### src/rtl/sram_read_arbiter_if.sv
// sram_read_arbiter_if: bundle between the pass sequencing controller, the
// input-SRAM read port and the read arbiter.
// Optional build macro: ARB_STATS_EN adds the grant/stall statistics counters.
//
// Handshake: req[i] is a level "valid" for requester i and gnt[i] is the
// combinational "ready" for it. Exactly one read is accepted for requester i
// on every rising clock edge where req[i] && gnt[i]; a requester keeps req[i]
// high for further reads. The matching rvalid[i] pulses READ_LAT cycles after
// the grant, with rdata holding the word for that read.
interface sram_read_arbiter_if #(
  parameter int ADDR_W = 12,
  parameter int DATA_W = 16
);
  logic              flush;
  logic [2:0]        req;
  logic [2:0]        lock;
  logic [ADDR_W-1:0] addr0;
  logic [ADDR_W-1:0] addr1;
  logic [ADDR_W-1:0] addr2;
  logic [2:0]        gnt;
  logic [ADDR_W-1:0] sram_read_addr;
  logic [DATA_W-1:0] sram_read_data;
  logic [2:0]        rvalid;
  logic [DATA_W-1:0] rdata;
  logic              busy;
  // debug visibility of the arbitration FSM
  logic [1:0]        dbg_state;
  logic [1:0]        dbg_rr_ptr;
`ifdef ARB_STATS_EN
  logic [15:0]       stat_gnt0;
  logic [15:0]       stat_gnt1;
  logic [15:0]       stat_gnt2;
  logic [15:0]       stat_stall;
`endif

  // arbiter side
  modport slave (
    input  flush, req, lock, addr0, addr1, addr2, sram_read_data,
    output gnt, sram_read_addr, rvalid, rdata, busy, dbg_state, dbg_rr_ptr
`ifdef ARB_STATS_EN
    , output stat_gnt0, stat_gnt1, stat_gnt2, stat_stall
`endif
  );

  // controller / SRAM side
  modport master (
    output flush, req, lock, addr0, addr1, addr2, sram_read_data,
    input  gnt, sram_read_addr, rvalid, rdata, busy, dbg_state, dbg_rr_ptr
`ifdef ARB_STATS_EN
    , input stat_gnt0, stat_gnt1, stat_gnt2, stat_stall
`endif
  );
endinterface

### src/rtl/sram_read_arbiter.sv
// sram_read_arbiter: shares the single input-SRAM read port between the
// input fetch (0), weight fetch (1) and scratchpad fetch (2) requesters.
// Round-robin grant with an optional burst lock, read data returned to the
// owner READ_LAT cycles after its grant.
// Optional build macro: ARB_STATS_EN (per-requester grant counters and a
// stall counter, all saturating, cleared only by reset).
module sram_read_arbiter #(
  parameter int ADDR_W   = 12,
  parameter int DATA_W   = 16,
  parameter int READ_LAT = 1,
  parameter int LOCK_MAX = 16
) (
  input logic              clock,
  input logic              reset,
  sram_read_arbiter_if.slave bus
);

  typedef enum logic [1:0] {
    ST_IDLE   = 2'd0,
    ST_GRANT  = 2'd1,
    ST_LOCKED = 2'd2
  } state_t;

  localparam int CNT_W = $clog2(LOCK_MAX + 1);
  localparam logic [CNT_W-1:0] CNT_MAX = CNT_W'(LOCK_MAX);
  localparam logic [CNT_W-1:0] CNT_ONE = CNT_W'(1);
  // a lock of length one is no lock at all
  localparam bit LOCK_EN = (LOCK_MAX > 1);

  function automatic logic [2:0] idx_to_oh(input logic [1:0] idx);
    case (idx)
      2'd0:    return 3'b001;
      2'd1:    return 3'b010;
      default: return 3'b100;
    endcase
  endfunction

  state_t           state_q, state_d;
  logic [1:0]       rr_ptr_q, rr_ptr_d;
  logic [1:0]       owner_q, owner_d;
  logic [CNT_W-1:0] lock_cnt_q, lock_cnt_d;

  logic [1:0]       rr_base;
  logic [1:0]       rr_win;
  logic             rr_any;
  logic [2:0]       gnt_c;
  logic [1:0]       gnt_idx;
  logic [2:0]       gnt_o;
  logic             in_lock;
  logic             owner_hold;
  logic             others_pending;
  logic             cnt_at_max;

  logic [READ_LAT-1:0] pv_q, pv_d;
  logic [1:0]          po_q [READ_LAT];
  logic                busy_q;

  // While locked the owner sits at lowest priority, so any exit re-arbitrates
  // as if the owner had just been granted.
  assign in_lock        = (state_q == ST_LOCKED);
  assign rr_base        = in_lock ? owner_q : rr_ptr_q;
  assign others_pending = |(bus.req & ~idx_to_oh(owner_q));
  assign cnt_at_max     = (lock_cnt_q == CNT_MAX);
  assign owner_hold     = in_lock && bus.req[owner_q] && !(cnt_at_max && others_pending);

  // Round-robin pick: first requester after rr_base, wrapping mod 3.
  always_comb begin
    rr_win = 2'd0;
    rr_any = |bus.req;
    case (rr_base)
      2'd0: begin
        if (bus.req[1])      rr_win = 2'd1;
        else if (bus.req[2]) rr_win = 2'd2;
        else                 rr_win = 2'd0;
      end
      2'd1: begin
        if (bus.req[2])      rr_win = 2'd2;
        else if (bus.req[0]) rr_win = 2'd0;
        else                 rr_win = 2'd1;
      end
      default: begin
        if (bus.req[0])      rr_win = 2'd0;
        else if (bus.req[1]) rr_win = 2'd1;
        else                 rr_win = 2'd2;
      end
    endcase
  end

  // Next-state, lock bookkeeping and combinational grant.
  always_comb begin
    state_d    = state_q;
    rr_ptr_d   = rr_ptr_q;
    owner_d    = owner_q;
    lock_cnt_d = lock_cnt_q;
    gnt_c      = 3'b000;
    gnt_idx    = 2'd0;
    if (bus.flush) begin
      // abort: no grant, release lock, keep the pointer
      state_d    = ST_IDLE;
      lock_cnt_d = '0;
    end else if (owner_hold) begin
      gnt_c   = idx_to_oh(owner_q);
      gnt_idx = owner_q;
      if (!cnt_at_max) lock_cnt_d = lock_cnt_q + CNT_ONE;
      if (!bus.lock[owner_q]) begin
        state_d    = ST_GRANT;
        rr_ptr_d   = owner_q;
        lock_cnt_d = '0;
      end
    end else begin
      if (in_lock) rr_ptr_d = owner_q;
      lock_cnt_d = '0;
      if (rr_any) begin
        gnt_c    = idx_to_oh(rr_win);
        gnt_idx  = rr_win;
        rr_ptr_d = rr_win;
        if (LOCK_EN && bus.lock[rr_win]) begin
          state_d    = ST_LOCKED;
          owner_d    = rr_win;
          lock_cnt_d = CNT_ONE;
        end else begin
          state_d = ST_GRANT;
        end
      end else begin
        state_d = ST_IDLE;
      end
    end
  end

  // Arbitration state register.
  always_ff @(posedge clock) begin
    if (reset) begin
      state_q    <= ST_IDLE;
      rr_ptr_q   <= 2'd2;
      owner_q    <= 2'd0;
      lock_cnt_q <= '0;
    end else begin
      state_q    <= state_d;
      rr_ptr_q   <= rr_ptr_d;
      owner_q    <= owner_d;
      lock_cnt_q <= lock_cnt_d;
    end
  end

  // No grant is issued while reset is held, so nothing enters the pipeline.
  assign gnt_o = reset ? 3'b000 : gnt_c;

  // Return pipeline valids: new grant enters stage 0, flush empties it.
  always_comb begin
    pv_d    = '0;
    pv_d[0] = |gnt_o;
    for (int i = 1; i < READ_LAT; i++) pv_d[i] = pv_q[i-1];
    if (bus.flush) pv_d = '0;
  end

  // Return pipeline registers and registered busy.
  always_ff @(posedge clock) begin
    if (reset) begin
      pv_q   <= '0;
      busy_q <= 1'b0;
      for (int i = 0; i < READ_LAT; i++) po_q[i] <= 2'd0;
    end else begin
      pv_q   <= pv_d;
      busy_q <= (|bus.req) || (|pv_d);
      po_q[0] <= gnt_idx;
      for (int i = 1; i < READ_LAT; i++) po_q[i] <= po_q[i-1];
    end
  end

  // Address mux for the granted requester, zero when idle.
  always_comb begin
    bus.sram_read_addr = '0;
    if (gnt_o[0])      bus.sram_read_addr = bus.addr0;
    else if (gnt_o[1]) bus.sram_read_addr = bus.addr1;
    else if (gnt_o[2]) bus.sram_read_addr = bus.addr2;
  end

  assign bus.gnt        = gnt_o;
  assign bus.rvalid     = pv_q[READ_LAT-1] ? idx_to_oh(po_q[READ_LAT-1]) : 3'b000;
  assign bus.rdata      = bus.sram_read_data;
  assign bus.busy       = busy_q;
  assign bus.dbg_state  = state_q;
  assign bus.dbg_rr_ptr = rr_ptr_q;

`ifdef ARB_STATS_EN
  logic [15:0] stat_g0_q, stat_g1_q, stat_g2_q, stat_stall_q;
  logic        stall_c;

  assign stall_c = |(bus.req & ~gnt_o);

  // Saturating grant and stall counters; flush does not clear them.
  always_ff @(posedge clock) begin
    if (reset) begin
      stat_g0_q    <= '0;
      stat_g1_q    <= '0;
      stat_g2_q    <= '0;
      stat_stall_q <= '0;
    end else begin
      if (gnt_o[0] && stat_g0_q != 16'hFFFF) stat_g0_q <= stat_g0_q + 16'd1;
      if (gnt_o[1] && stat_g1_q != 16'hFFFF) stat_g1_q <= stat_g1_q + 16'd1;
      if (gnt_o[2] && stat_g2_q != 16'hFFFF) stat_g2_q <= stat_g2_q + 16'd1;
      if (stall_c && stat_stall_q != 16'hFFFF) stat_stall_q <= stat_stall_q + 16'd1;
    end
  end

  assign bus.stat_gnt0  = stat_g0_q;
  assign bus.stat_gnt1  = stat_g1_q;
  assign bus.stat_gnt2  = stat_g2_q;
  assign bus.stat_stall = stat_stall_q;
`endif

endmodule

### src/flat_wrapper.sv
// flat-port wrapper written by rule: the top's interface ports become plain ports
module sram_read_arbiter_flat 
#(
  parameter int ADDR_W   = 12,
  parameter int DATA_W   = 16,
  parameter int READ_LAT = 1,
  parameter int LOCK_MAX = 16
)
  (clock, reset, bus_flush, bus_req, bus_lock, bus_addr0, bus_addr1, bus_addr2, bus_sram_read_data, bus_gnt, bus_sram_read_addr, bus_rvalid, bus_rdata, bus_busy, bus_dbg_state, bus_dbg_rr_ptr);
  sram_read_arbiter_if #(.ADDR_W(ADDR_W), .DATA_W(DATA_W)) bus_i ();
  input logic clock;
  input logic reset;
  input wire logic [$bits(bus_i.flush)-1:0] bus_flush;
  input wire logic [$bits(bus_i.req)-1:0] bus_req;
  input wire logic [$bits(bus_i.lock)-1:0] bus_lock;
  input wire logic [$bits(bus_i.addr0)-1:0] bus_addr0;
  input wire logic [$bits(bus_i.addr1)-1:0] bus_addr1;
  input wire logic [$bits(bus_i.addr2)-1:0] bus_addr2;
  input wire logic [$bits(bus_i.sram_read_data)-1:0] bus_sram_read_data;
  output wire logic [$bits(bus_i.gnt)-1:0] bus_gnt;
  output wire logic [$bits(bus_i.sram_read_addr)-1:0] bus_sram_read_addr;
  output wire logic [$bits(bus_i.rvalid)-1:0] bus_rvalid;
  output wire logic [$bits(bus_i.rdata)-1:0] bus_rdata;
  output wire logic [$bits(bus_i.busy)-1:0] bus_busy;
  output wire logic [$bits(bus_i.dbg_state)-1:0] bus_dbg_state;
  output wire logic [$bits(bus_i.dbg_rr_ptr)-1:0] bus_dbg_rr_ptr;
  assign bus_i.flush = bus_flush;
  assign bus_i.req = bus_req;
  assign bus_i.lock = bus_lock;
  assign bus_i.addr0 = bus_addr0;
  assign bus_i.addr1 = bus_addr1;
  assign bus_i.addr2 = bus_addr2;
  assign bus_i.sram_read_data = bus_sram_read_data;
  assign bus_gnt = bus_i.gnt;
  assign bus_sram_read_addr = bus_i.sram_read_addr;
  assign bus_rvalid = bus_i.rvalid;
  assign bus_rdata = bus_i.rdata;
  assign bus_busy = bus_i.busy;
  assign bus_dbg_state = bus_i.dbg_state;
  assign bus_dbg_rr_ptr = bus_i.dbg_rr_ptr;
  sram_read_arbiter #(.ADDR_W(ADDR_W), .DATA_W(DATA_W), .READ_LAT(READ_LAT), .LOCK_MAX(LOCK_MAX)) u_core (.clock(clock), .reset(reset), .bus(bus_i));
endmodule
### config.mk
export PLATFORM = ihp-sg13g2
export DESIGN_NAME = sram_read_arbiter_flat
export DESIGN_NICKNAME = d
export VERILOG_FILES = /design/src/rtl/sram_read_arbiter_if.sv /design/src/rtl/sram_read_arbiter.sv /design/src/flat_wrapper.sv
export SDC_FILE = /design/constraint.sdc
export NUM_CORES = 1
export LEC_CHECK = 0
export BUFFER_PORTS_ARGS = -buffer_cell sg13g2_buf_2
export CAP_MARGIN = 20
export CORE_MARGIN = 20
export CORE_UTILIZATION = 30
export CTS_CLUSTER_DIAMETER = 80
export DETAILED_ROUTE_END_ITERATION = 12
export GPL_TIMING_DRIVEN = 0
export PLACE_DENSITY = 0.61
export SLEW_MARGIN = 20
export SYNTH_ARGS = -nofsm -noshare
export SYNTH_HDL_FRONTEND = slang
export SYNTH_SLANG_ARGS = --single-unit
### constraint.sdc
create_clock -name clock -period 1.2 [get_ports clock]
set_input_delay 0.12 -clock clock [delete_from_list [all_inputs] [get_ports clock]]
set_output_delay 0.12 -clock clock [all_outputs]
set_load 0.05 [all_outputs]
==> results of run 1 <==
[cell families after synthesis]
| kind of cell | count (synthesis) |
|---|---|
| simple gates | 139 |
| buf+inv | 55 |
| compound gates | 47 |
| xor+xnor | 4 |
| mux | 11 |
| flops | 15 |
| other cells | 1 |
[layout make-up]
cell class / instances / area [um2] / share of cell area
timing repair buffer: 138 / 1540 / 0.3035
sequential: 15 / 745.7 / 0.1469
clock buffer: 5 / 72.58 / 0.01430
tie: 15 / 108.9 / 0.02145
multi-input combinational: 201 / 2148 / 0.4233
clock inverter: 1 / 5.443 / 0.001073
buffer: 33 / 341.1 / 0.06721
inverter: 19 / 112.5 / 0.02217
[worst paths after layout]
path,start,to,slack (ns),cells past startpoint
hold reg to reg,u_core.lock_cnt_q[1],u_core.lock_cnt_q[1],0.38,2
hold / removal,bus_flush,u_core.bus.dbg_state[1],0.20,3
setup / recovery,u_core.bus.dbg_state[1],bus_sram_read_addr[5],-0.53,10
setup reg to reg,u_core.bus.dbg_state[1],u_core.owner_q[0],-0.30,9
[metal layers]
layer / GRT usage / wire length [um] / vias to the layer above
Metal1: - / - / 1235
Metal2: 0.1932 / 6094 / 1072
Metal3: 0.09194 / 4206 / 109
Metal4: 0.0002195 / 665 / 0
Metal5: 0 / 0 / -
[worst register-to-register path: cells and delay by family, from the launching register on]
| family | cells | stage delay (ns) |
|---|---|---|
| simple gates | 4 | 0.50 |
| buf+inv | 3 | 0.28 |
| mux | 2 | 0.41 |
| flops | 1 | 0.20 |
[placed cells by master (no fill, tap or decap), types with 14 or more instances in the layout]
master / count
buf_2: 75
buf_8: 14
buf_4: 22
nor2b_1: 14
buf_1: 61
nand3_1: 17
inv_1: 17
and2_1: 27
o21ai_1: 20
nand4_1: 28
a21o_1: 14
tiehi: 15
[timing repair]
item,4_1_cts,5_1_grt
endpoints found under the setup margin,28,28
setup buffers,39,11
hold buffers,0,0
pin swaps,28,21
gates resized for setup,61,22
[power groups by stage]
stage	logic (mW)	registers, mW	clock network [mW]
after floorplan	0.405	0.749	0
final	0.766	0.728	0.264
after global placement	0.599	0.730	0
after CTS	0.720	0.727	0.277
after detailed placement	0.621	0.731	0
after global routing	0.813	0.731	0.294
[flip-flops by register name (all words and copies together) (netlist names)]
name	cells
u_core.lock_cnt_q	5
u_core.bus.dbg_rr_ptr	2
u_core.bus.dbg_state	2
u_core.owner_q	2
u_core.po_q	2
u_core.bus.busy	1
u_core.pv_q	1
==> impl_metrics.tcl, run 1 <==
set metrics [dict create \
    status "finished, violations left" \
    violations "negative setup slack" \
    antennaDiodeCount 0 \
    rsz0062_at_grt "yes" \
    cts_root_buf "buf_4" \
    drt-initial-drc-count 197 \
    synth_compound_area_frac 0.1542 \
    critPathTopFamily "compound AO/OA/AOI/OAI gates" \
    p_int_mw 1.222 \
    ys_ff_latch 15 \
    clock-sinks 15 \
    taps 0 \
    drive_gt1_frac 0.3513 \
    power.density_nw_per_um2 346.6 \
    clock_skew_ns 0.001940 \
    viasPerCell 5.658 \
    tightest_slew_ns 0.3894 \
    core_um2 10630 \
    vias 2416 \
    hold_path.class "in2reg" \
    netSwitchingFraction 0.3050 \
    yosys_warnings 1 \
    crit_top_cell "buf_8" \
    period_share 1.445 \
    pwr-share-seq 0.414 \
    grt_first_pass_wirelength_um 16370 \
    grt_overflow 0 \
    dp_hpwl_um 8398 \
    synthTopCellsByCount "nand4_1, and2_1, buf_1" \
    syn_area_um2 3293 \
    cp.arrival_ns 1.61 \
    synth_mux_area_frac 0.06061 \
    post-place-cells 385 \
    initial_utilization 0.3098 \
    synth.avg_cell_area_um2 12.11 \
    setup_viol 24 \
    dr.pass1.iters 5 \
    rows 27 \
    die_x_um 144.8 \
    port_buffers 80 \
    combinationalPowerShare 0.436 \
    crit_chain "nor2b_2, mux2_1, buf_8, a221oi_1, o21ai_1, buf_8, buf_16, a21o_1, nand4_1, buf_4" \
    synth_comb_area_leader "simple AND/OR/NAND/NOR gates" \
    critPathSlowestCell "mux2_1" \
    area_delta_synth_final_pct 54.10 \
    dp_slack_ns -0.7838 \
    clock.fmax_ghz 0.5767 \
    path_max_fanout 8 \
    ir_drop_mv 4.134 \
    clk_latency_ns 0.18 \
    cts_buffers 5 \
    cts_tree "done" \
    ys.flop_type "dfrbpq_1" \
    synth_xor_area_frac 0.01763 \
    path_buf_inv 4 \
    fin_area_um2 5075 \
    clockBufferDepth 2 \
    synthCells 272 \
    slowest_delay_ns 0.21 \
    yosysTopAreaCell "dfrbpq_1" \
    yosysMostFrequentCell "nand4_1" \
    fin_nets 489 \
    drv_fanout 0 \
    wl_um 10970 \
    grt_max_degree 9 \
    synth_top_area_frac 0.2231 \
    synth_area_leaders "dfrbpq_1, nand4_1, and2_1" \
    fp.dieH_um 144.8 \
    max_slew_margin 0.8447 \
    startpoint_type "flip-flop" \
    synth-simple-area-share 0.4011 \
    dpl_cell_area_um2 4309 \
    power_frac_clock 0.150 \
    cp-end-kind "output port" \
    power_mw 1.759 \
    required_ns 1.08 \
    io_pins 100 \
    antenna_found_initial 0 \
    drc 0 \
    setup_slack_ns -0.5341 \
    post_drt_wl_per_cell_um 25.68 \
    synthDistinctLibCells 36 \
    clk_pin_slew_ns 0.03 \
    drv_slew 0 \
    hold_ws_ns 0.1995 \
    gr-usage-all-layers 0.06807 \
    timing.final.hold_violations 0 \
    die-area_um2 20960 \
    grt_pass1_vias 2360 \
    postLayoutCoreUtil 0.4774 \
    p_leak_nw 377.9 \
    switchingPower_mw 0.5363 \
    htreeDepth 2 \
    gp_congestion 0.5396 \
    drtAntennaViolNets 0 \
    crit_type "reg2out" \
    cap_violations 0 \
    fin_crit_ns 1.734 \
    ys_seq_area_frac 0.2231 \
    layout.cells.non_filler 427 \
    fillers 676 \
    setup_tns_ns -8.903 \
]
Power figures use the tool's default switching activity.
==> run 2: changes to the inputs <==
GPL_ROUTABILITY_DRIVEN = 0   (was default)
PLACE_DENSITY = default   (was 0.61)
==> run 2 against run 1 <==
Effect of this change:
- the flow still finishes with violations (negative setup slack)
- maximum frequency decreased by 3.8%
- largest power group unchanged
- register-to-register slack improved by 0.05 ns
- first-iteration DRC count shrank 27%
- clock-buffer cell count did not move
- clock power barely moved
- combinational power grew 2.6%
- die area stayed put
- worst hold slack got worse by 0.013 ns
==> impl_metrics.tcl, run 2 (synthesis results as in run 1) <==
set metrics [dict create \
    clock-sinks 15 \
    gr-usage-all-layers 0.06703 \
    fin_area_um2 5171 \
    area_delta_synth_final_pct 57.02 \
    status "finished, violations left" \
    antenna_found_initial 0 \
    power_mw 1.776 \
    antennaDiodeCount 0 \
    wl_um 10670 \
    clock_skew_ns 0.002240 \
    dpl_cell_area_um2 4309 \
    rsz0062_at_grt "yes" \
    p_leak_nw 372.5 \
    crit_type "reg2out" \
    dp_hpwl_um 8517 \
    rows 27 \
    cts_buffers 5 \
    post_drt_wl_per_cell_um 24.70 \
    fin_nets 494 \
    io_pins 100 \
    clk_latency_ns 0.18 \
    wl_metal2_um 5767 \
    ir_drop_mv 8.415 \
    setup_viol 28 \
    cap_violations 0 \
    vias 2480 \
    cts_tree "done" \
    initial_utilization 0.3098 \
    layout_commonest_cell "buf_2" \
    setup_slack_ns -0.6031 \
    fin_crit_ns 1.803 \
    wl_metal4_um 652 \
    viasPerCell 5.741 \
    clk_pin_slew_ns 0.03 \
    taps 0 \
    power.density_nw_per_um2 343.4 \
    largest-register "u_core.lock_cnt_q" \
    grt_pass1_vias 2383 \
    drtAntennaViolNets 0 \
    hold_path.class "in2reg" \
    drv_slew 0 \
    clock.fmax_ghz 0.5546 \
    final_cell_mix "buf_2, buf_1, nand4_1" \
    path_max_fanout 7 \
    grt_first_pass_wirelength_um 16060 \
    drv_fanout 0 \
    grt_overflow 0 \
    grt_max_degree 9 \
    drive_gt1_frac 0.3403 \
    max_slew_margin 0.8758 \
    required_ns 1.08 \
    period_share 1.503 \
    startpoint_type "flip-flop" \
    timing.final.hold_violations 0 \
    die_x_um 144.8 \
    cp.arrival_ns 1.68 \
    drt-initial-drc-count 144 \
    drc 0 \
    dr.pass1.iters 4 \
    die-area_um2 20960 \
    wl_metal3_um 4250 \
    core_um2 10630 \
    cp-end-kind "output port" \
    largest_reg_flops 5 \
    cts_root_buf "buf_4" \
    violations "negative setup slack" \
    htreeDepth 2 \
    clockBufferDepth 2 \
    fp.dieH_um 144.8 \
    port_buffers 80 \
    tightest_slew_ns 0.3113 \
    fillers 680 \
    cts_hold_buf 0 \
]
run 2: final timing paths:
path,startpoint,end,slack [ns],cells past startpoint
worst max-delay path,u_core.owner_q[0],bus_sram_read_addr[2],-0.60,13
worst min-delay path,reset,u_core.bus.dbg_rr_ptr[1],0.19,3
worst max register to register,u_core.bus.dbg_state[1],u_core.owner_q[0],-0.25,9
worst min register to register,u_core.lock_cnt_q[1],u_core.lock_cnt_q[1],0.40,2
run 2: report_power, final:
group / switching [mW] / internal [mW]
logic: 0.409 / 0.377
registers: 0.0155 / 0.709
clock network: 0.110 / 0.155
total: 0.535 / 1.24
run 2: worst max-delay path: stages, from the launching register on:
cell,delay (ns)
dfrbpq_2,0.20
buf_8,0.08
buf_16,0.07
buf_1,0.06
nor2b_1,0.07
mux2_1,0.15
o21ai_1,0.12
a22oi_1,0.12
buf_2,0.12
buf_1,0.07
buf_1,0.07
o21ai_1,0.11
nand4_1,0.12
buf_4,0.14
run 2: final cells by class:
type | instances | area [um2] | area share
repair buffers | 142 | 1631 | 0.3154
inverters | 19 | 114.3 | 0.02211
tie cells | 15 | 108.9 | 0.02105
plain buffers | 34 | 357.4 | 0.06912
clock inverters | 1 | 5.443 | 0.001053
flip-flops and latches | 15 | 740.3 | 0.1432
clock buffers | 5 | 72.58 | 0.01404
multi-input cells | 201 | 2141 | 0.4140
run 2: through the flow:
| step | utilization | cells | hold slack (ns) | setup TNS (ns) | setup WS, ns |
|---|---|---|---|---|---|
| 3_5_place_dp | 0.4054 | 385 | 0.3632 | -12.39 | -0.7852 |
| 6_report | 0.4864 | 432 | 0.1864 | -9.217 | -0.6031 |
| 5_1_grt | 0.4864 | 432 | 0.2027 | -12.33 | -0.7134 |
| 2_1_floorplan | - | 286 | 0.2520 | -6.947 | -0.5154 |
| 4_1_cts | 0.4736 | 422 | 0.1778 | -8.341 | -0.5205 |
| 3_3_place_gp | 0.3924 | 366 | 0.3424 | -6.283 | -0.4315 |
run 2: layer usage:
layer / up-vias / track usage / share of wire
Metal5: - / 0 / 0
Metal4: 0 / 0.002854 / 0.061
Metal3: 117 / 0.09591 / 0.40
Metal2: 1117 / 0.1805 / 0.54
Metal1: 1246 / - / -
run 2: repair_timing:
action,in CTS,in global routing
endpoints found under the setup margin,28,28
resized for setup,68,8
setup buffers,32,12
pin swaps,27,16
hold endpoints to repair,0,0
==> run 3: changes to the inputs <==
CORE_UTILIZATION = 42   (was 30)
PLACE_DENSITY_LB_ADDON = 0.15   (was default)
==> run 3 against run 2 <==
Effect of this change:
- the flow still finishes with violations (negative setup slack)
- maximum frequency is 5.7% higher
- clock skew is 0.0029 ns higher
- first-iteration DRC count is 23% higher
- critical path depth is 3 lower
- via count is 0.56% higher
- register-to-register slack better by 0.05 ns
- die area is 21% lower
- total power is 0.11% higher
- flip-flop and latch count stayed put
- critical endpoint is now bus_sram_read_addr[9]
- worst setup slack better by 0.097 ns
- worst hold slack worse by 0.072 ns
==> impl_metrics.tcl, run 3 (synthesis results as in run 1) <==
set metrics [dict create \
    status "finished, violations left" \
    violations "negative setup slack" \
    final_cell_mix "buf_2, buf_1, nand4_1" \
    cp-end-kind "output port" \
    cts_tree "done" \
    drc 0 \
    area_delta_synth_final_pct 56.53 \
    drt-initial-drc-count 177 \
    setup_viol 28 \
    clock-sinks 15 \
    critPathSlowestCell "mux2_1" \
    clockBufferDepth 2 \
    hold_path.class "in2reg" \
    timing.final.hold_violations 0 \
    htreeDepth 2 \
    power.density_nw_per_um2 344.8 \
    wl_um 10660 \
    cp.arrival_ns 1.59 \
    grt_max_degree 9 \
    wl_metal2_um 5366 \
    clock.fmax_ghz 0.5860 \
    fin_nets 500 \
    cts_root_buf "buf_4" \
    port_buffers 80 \
    grt_pass1_vias 2463 \
    slowest_delay_ns 0.21 \
    drv_fanout 0 \
    antenna_found_initial 0 \
    fp.dieH_um 128.6 \
    crit_top_cell "buf_8" \
    rsz0062_at_grt "yes" \
    largest-register "u_core.lock_cnt_q" \
    taps 0 \
    drtAntennaViolNets 0 \
    crit_chain "nor2b_2, mux2_1, buf_8, a221oi_1, o21ai_1, buf_8, buf_16, a21o_1, nand4_1, buf_4" \
    setup_slack_ns -0.5065 \
    initial_utilization 0.4484 \
    vias 2494 \
    tightest_slew_ns 0.3065 \
    clk_latency_ns 0.18 \
    period_share 1.422 \
    clock_skew_ns 0.005167 \
    dp_slack_ns -0.8089 \
    rows 22 \
    antennaDiodeCount 0 \
    drive_gt1_frac 0.3508 \
    dp_hpwl_um 8115 \
    grt_first_pass_wirelength_um 15720 \
    fin_crit_ns 1.706 \
    post_drt_wl_per_cell_um 24.28 \
    viasPerCell 5.681 \
    largest_reg_flops 5 \
    ir_drop_mv 1.597 \
    cap_violations 0 \
    die-area_um2 16530 \
    io_pins 100 \
    p_leak_nw 181.0 \
    die_x_um 128.6 \
    drv_slew 0 \
    wl_metal4_um 547 \
    wl_metal3_um 4746 \
    path_max_fanout 8 \
    core_um2 7345 \
    dr.pass1.iters 4 \
    max_slew_margin 0.8778 \
    cts_hold_buf 0 \
    clk_pin_slew_ns 0.03 \
    hold_ws_ns 0.1139 \
    crit_type "reg2out" \
    grt_overflow 0 \
    cts_buffers 5 \
    layout_commonest_cell "buf_2" \
    startpoint_type "flip-flop" \
    r2r_slack_ns -0.20 \
    gr-usage-all-layers 0.08435 \
    required_ns 1.08 \
]
[run 3: cell types whose count changed in the layout (fill, tap and decap cells not counted), moves of 3 or more]
cell | previous run | this run
buf_1 | 62 | 67
buf_16 | 6 | 3
buf_2 | 77 | 83
buf_4 | 23 | 18
buf_8 | 13 | 17
dfrbpq_1 | 12 | 9
dfrbpq_2 | 3 | 6
[run 3: what timing repair did]
action / CTS / global route
pin swaps: 26 / 26
endpoints found under the setup margin: 28 / 28
hold endpoints to repair: 0 / 0
setup buffers: 36 / 18
resized for setup: 66 / 21
[run 3: critical path: cells and delay by family, from the launching register on]
family	cells	cell delay [ns]
compound gates	3	0.41
buf+inv	4	0.44
flops	1	0.19
mux	1	0.21
simple gates	2	0.18
[run 3: metal layers]
metal	part of all wire	GRT usage	vias up
Metal2	0.50	0.2056	1116
Metal1	-	-	1259
Metal3	0.45	0.1383	119
Metal5	0	0	-
Metal4	0.051	0.001444	0
[run 3: layout make-up]
class	instances	area (um2)
Clock buffer	6	79.83
Inverter	19	116.1
Timing Repair Buffer	149	1613
Buffer	33	344.7
Multi-Input combinational cell	201	2141
Clock inverter	1	5.443
Sequential cell	15	745.7
Tie cell	15	108.9
Fill cell	362	2190
[run 3: through the flow]
step / area (um2) / total power, mW / utilization / setup TNS, ns / cells
2_1_floorplan: 3446 / 1.154 / - / -6.947 / 286
3_3_place_gp: 4171 / 1.324 / 0.5679 / -6.336 / 366
3_5_place_dp: 4309 / 1.349 / 0.5867 / -12.59 / 385
4_1_cts: 5002 / 1.735 / 0.6811 / -8.706 / 426
5_1_grt: 5155 / 1.857 / 0.7018 / -10.81 / 439
6_report: 5155 / 1.778 / 0.7018 / -8.445 / 439
[run 3: path summary, 6_finish.rpt]
path / start / depth (start not counted) / to
setup / recovery: u_core.bus.dbg_state[1] / 10 / bus_sram_read_addr[9]
hold / removal: reset / 2 / u_core.bus.busy
setup reg to reg: u_core.bus.dbg_state[1] / 8 / u_core.owner_q[1]
hold reg to reg: u_core.lock_cnt_q[4] / 3 / u_core.lock_cnt_q[4]
[run 3: power breakdown]
group	total (mW)	internal, mW	switching (mW)
combinational	0.769	0.358	0.411
sequential	0.726	0.709	0.0172
clock	0.282	0.164	0.117
total	1.78	1.23	0.546
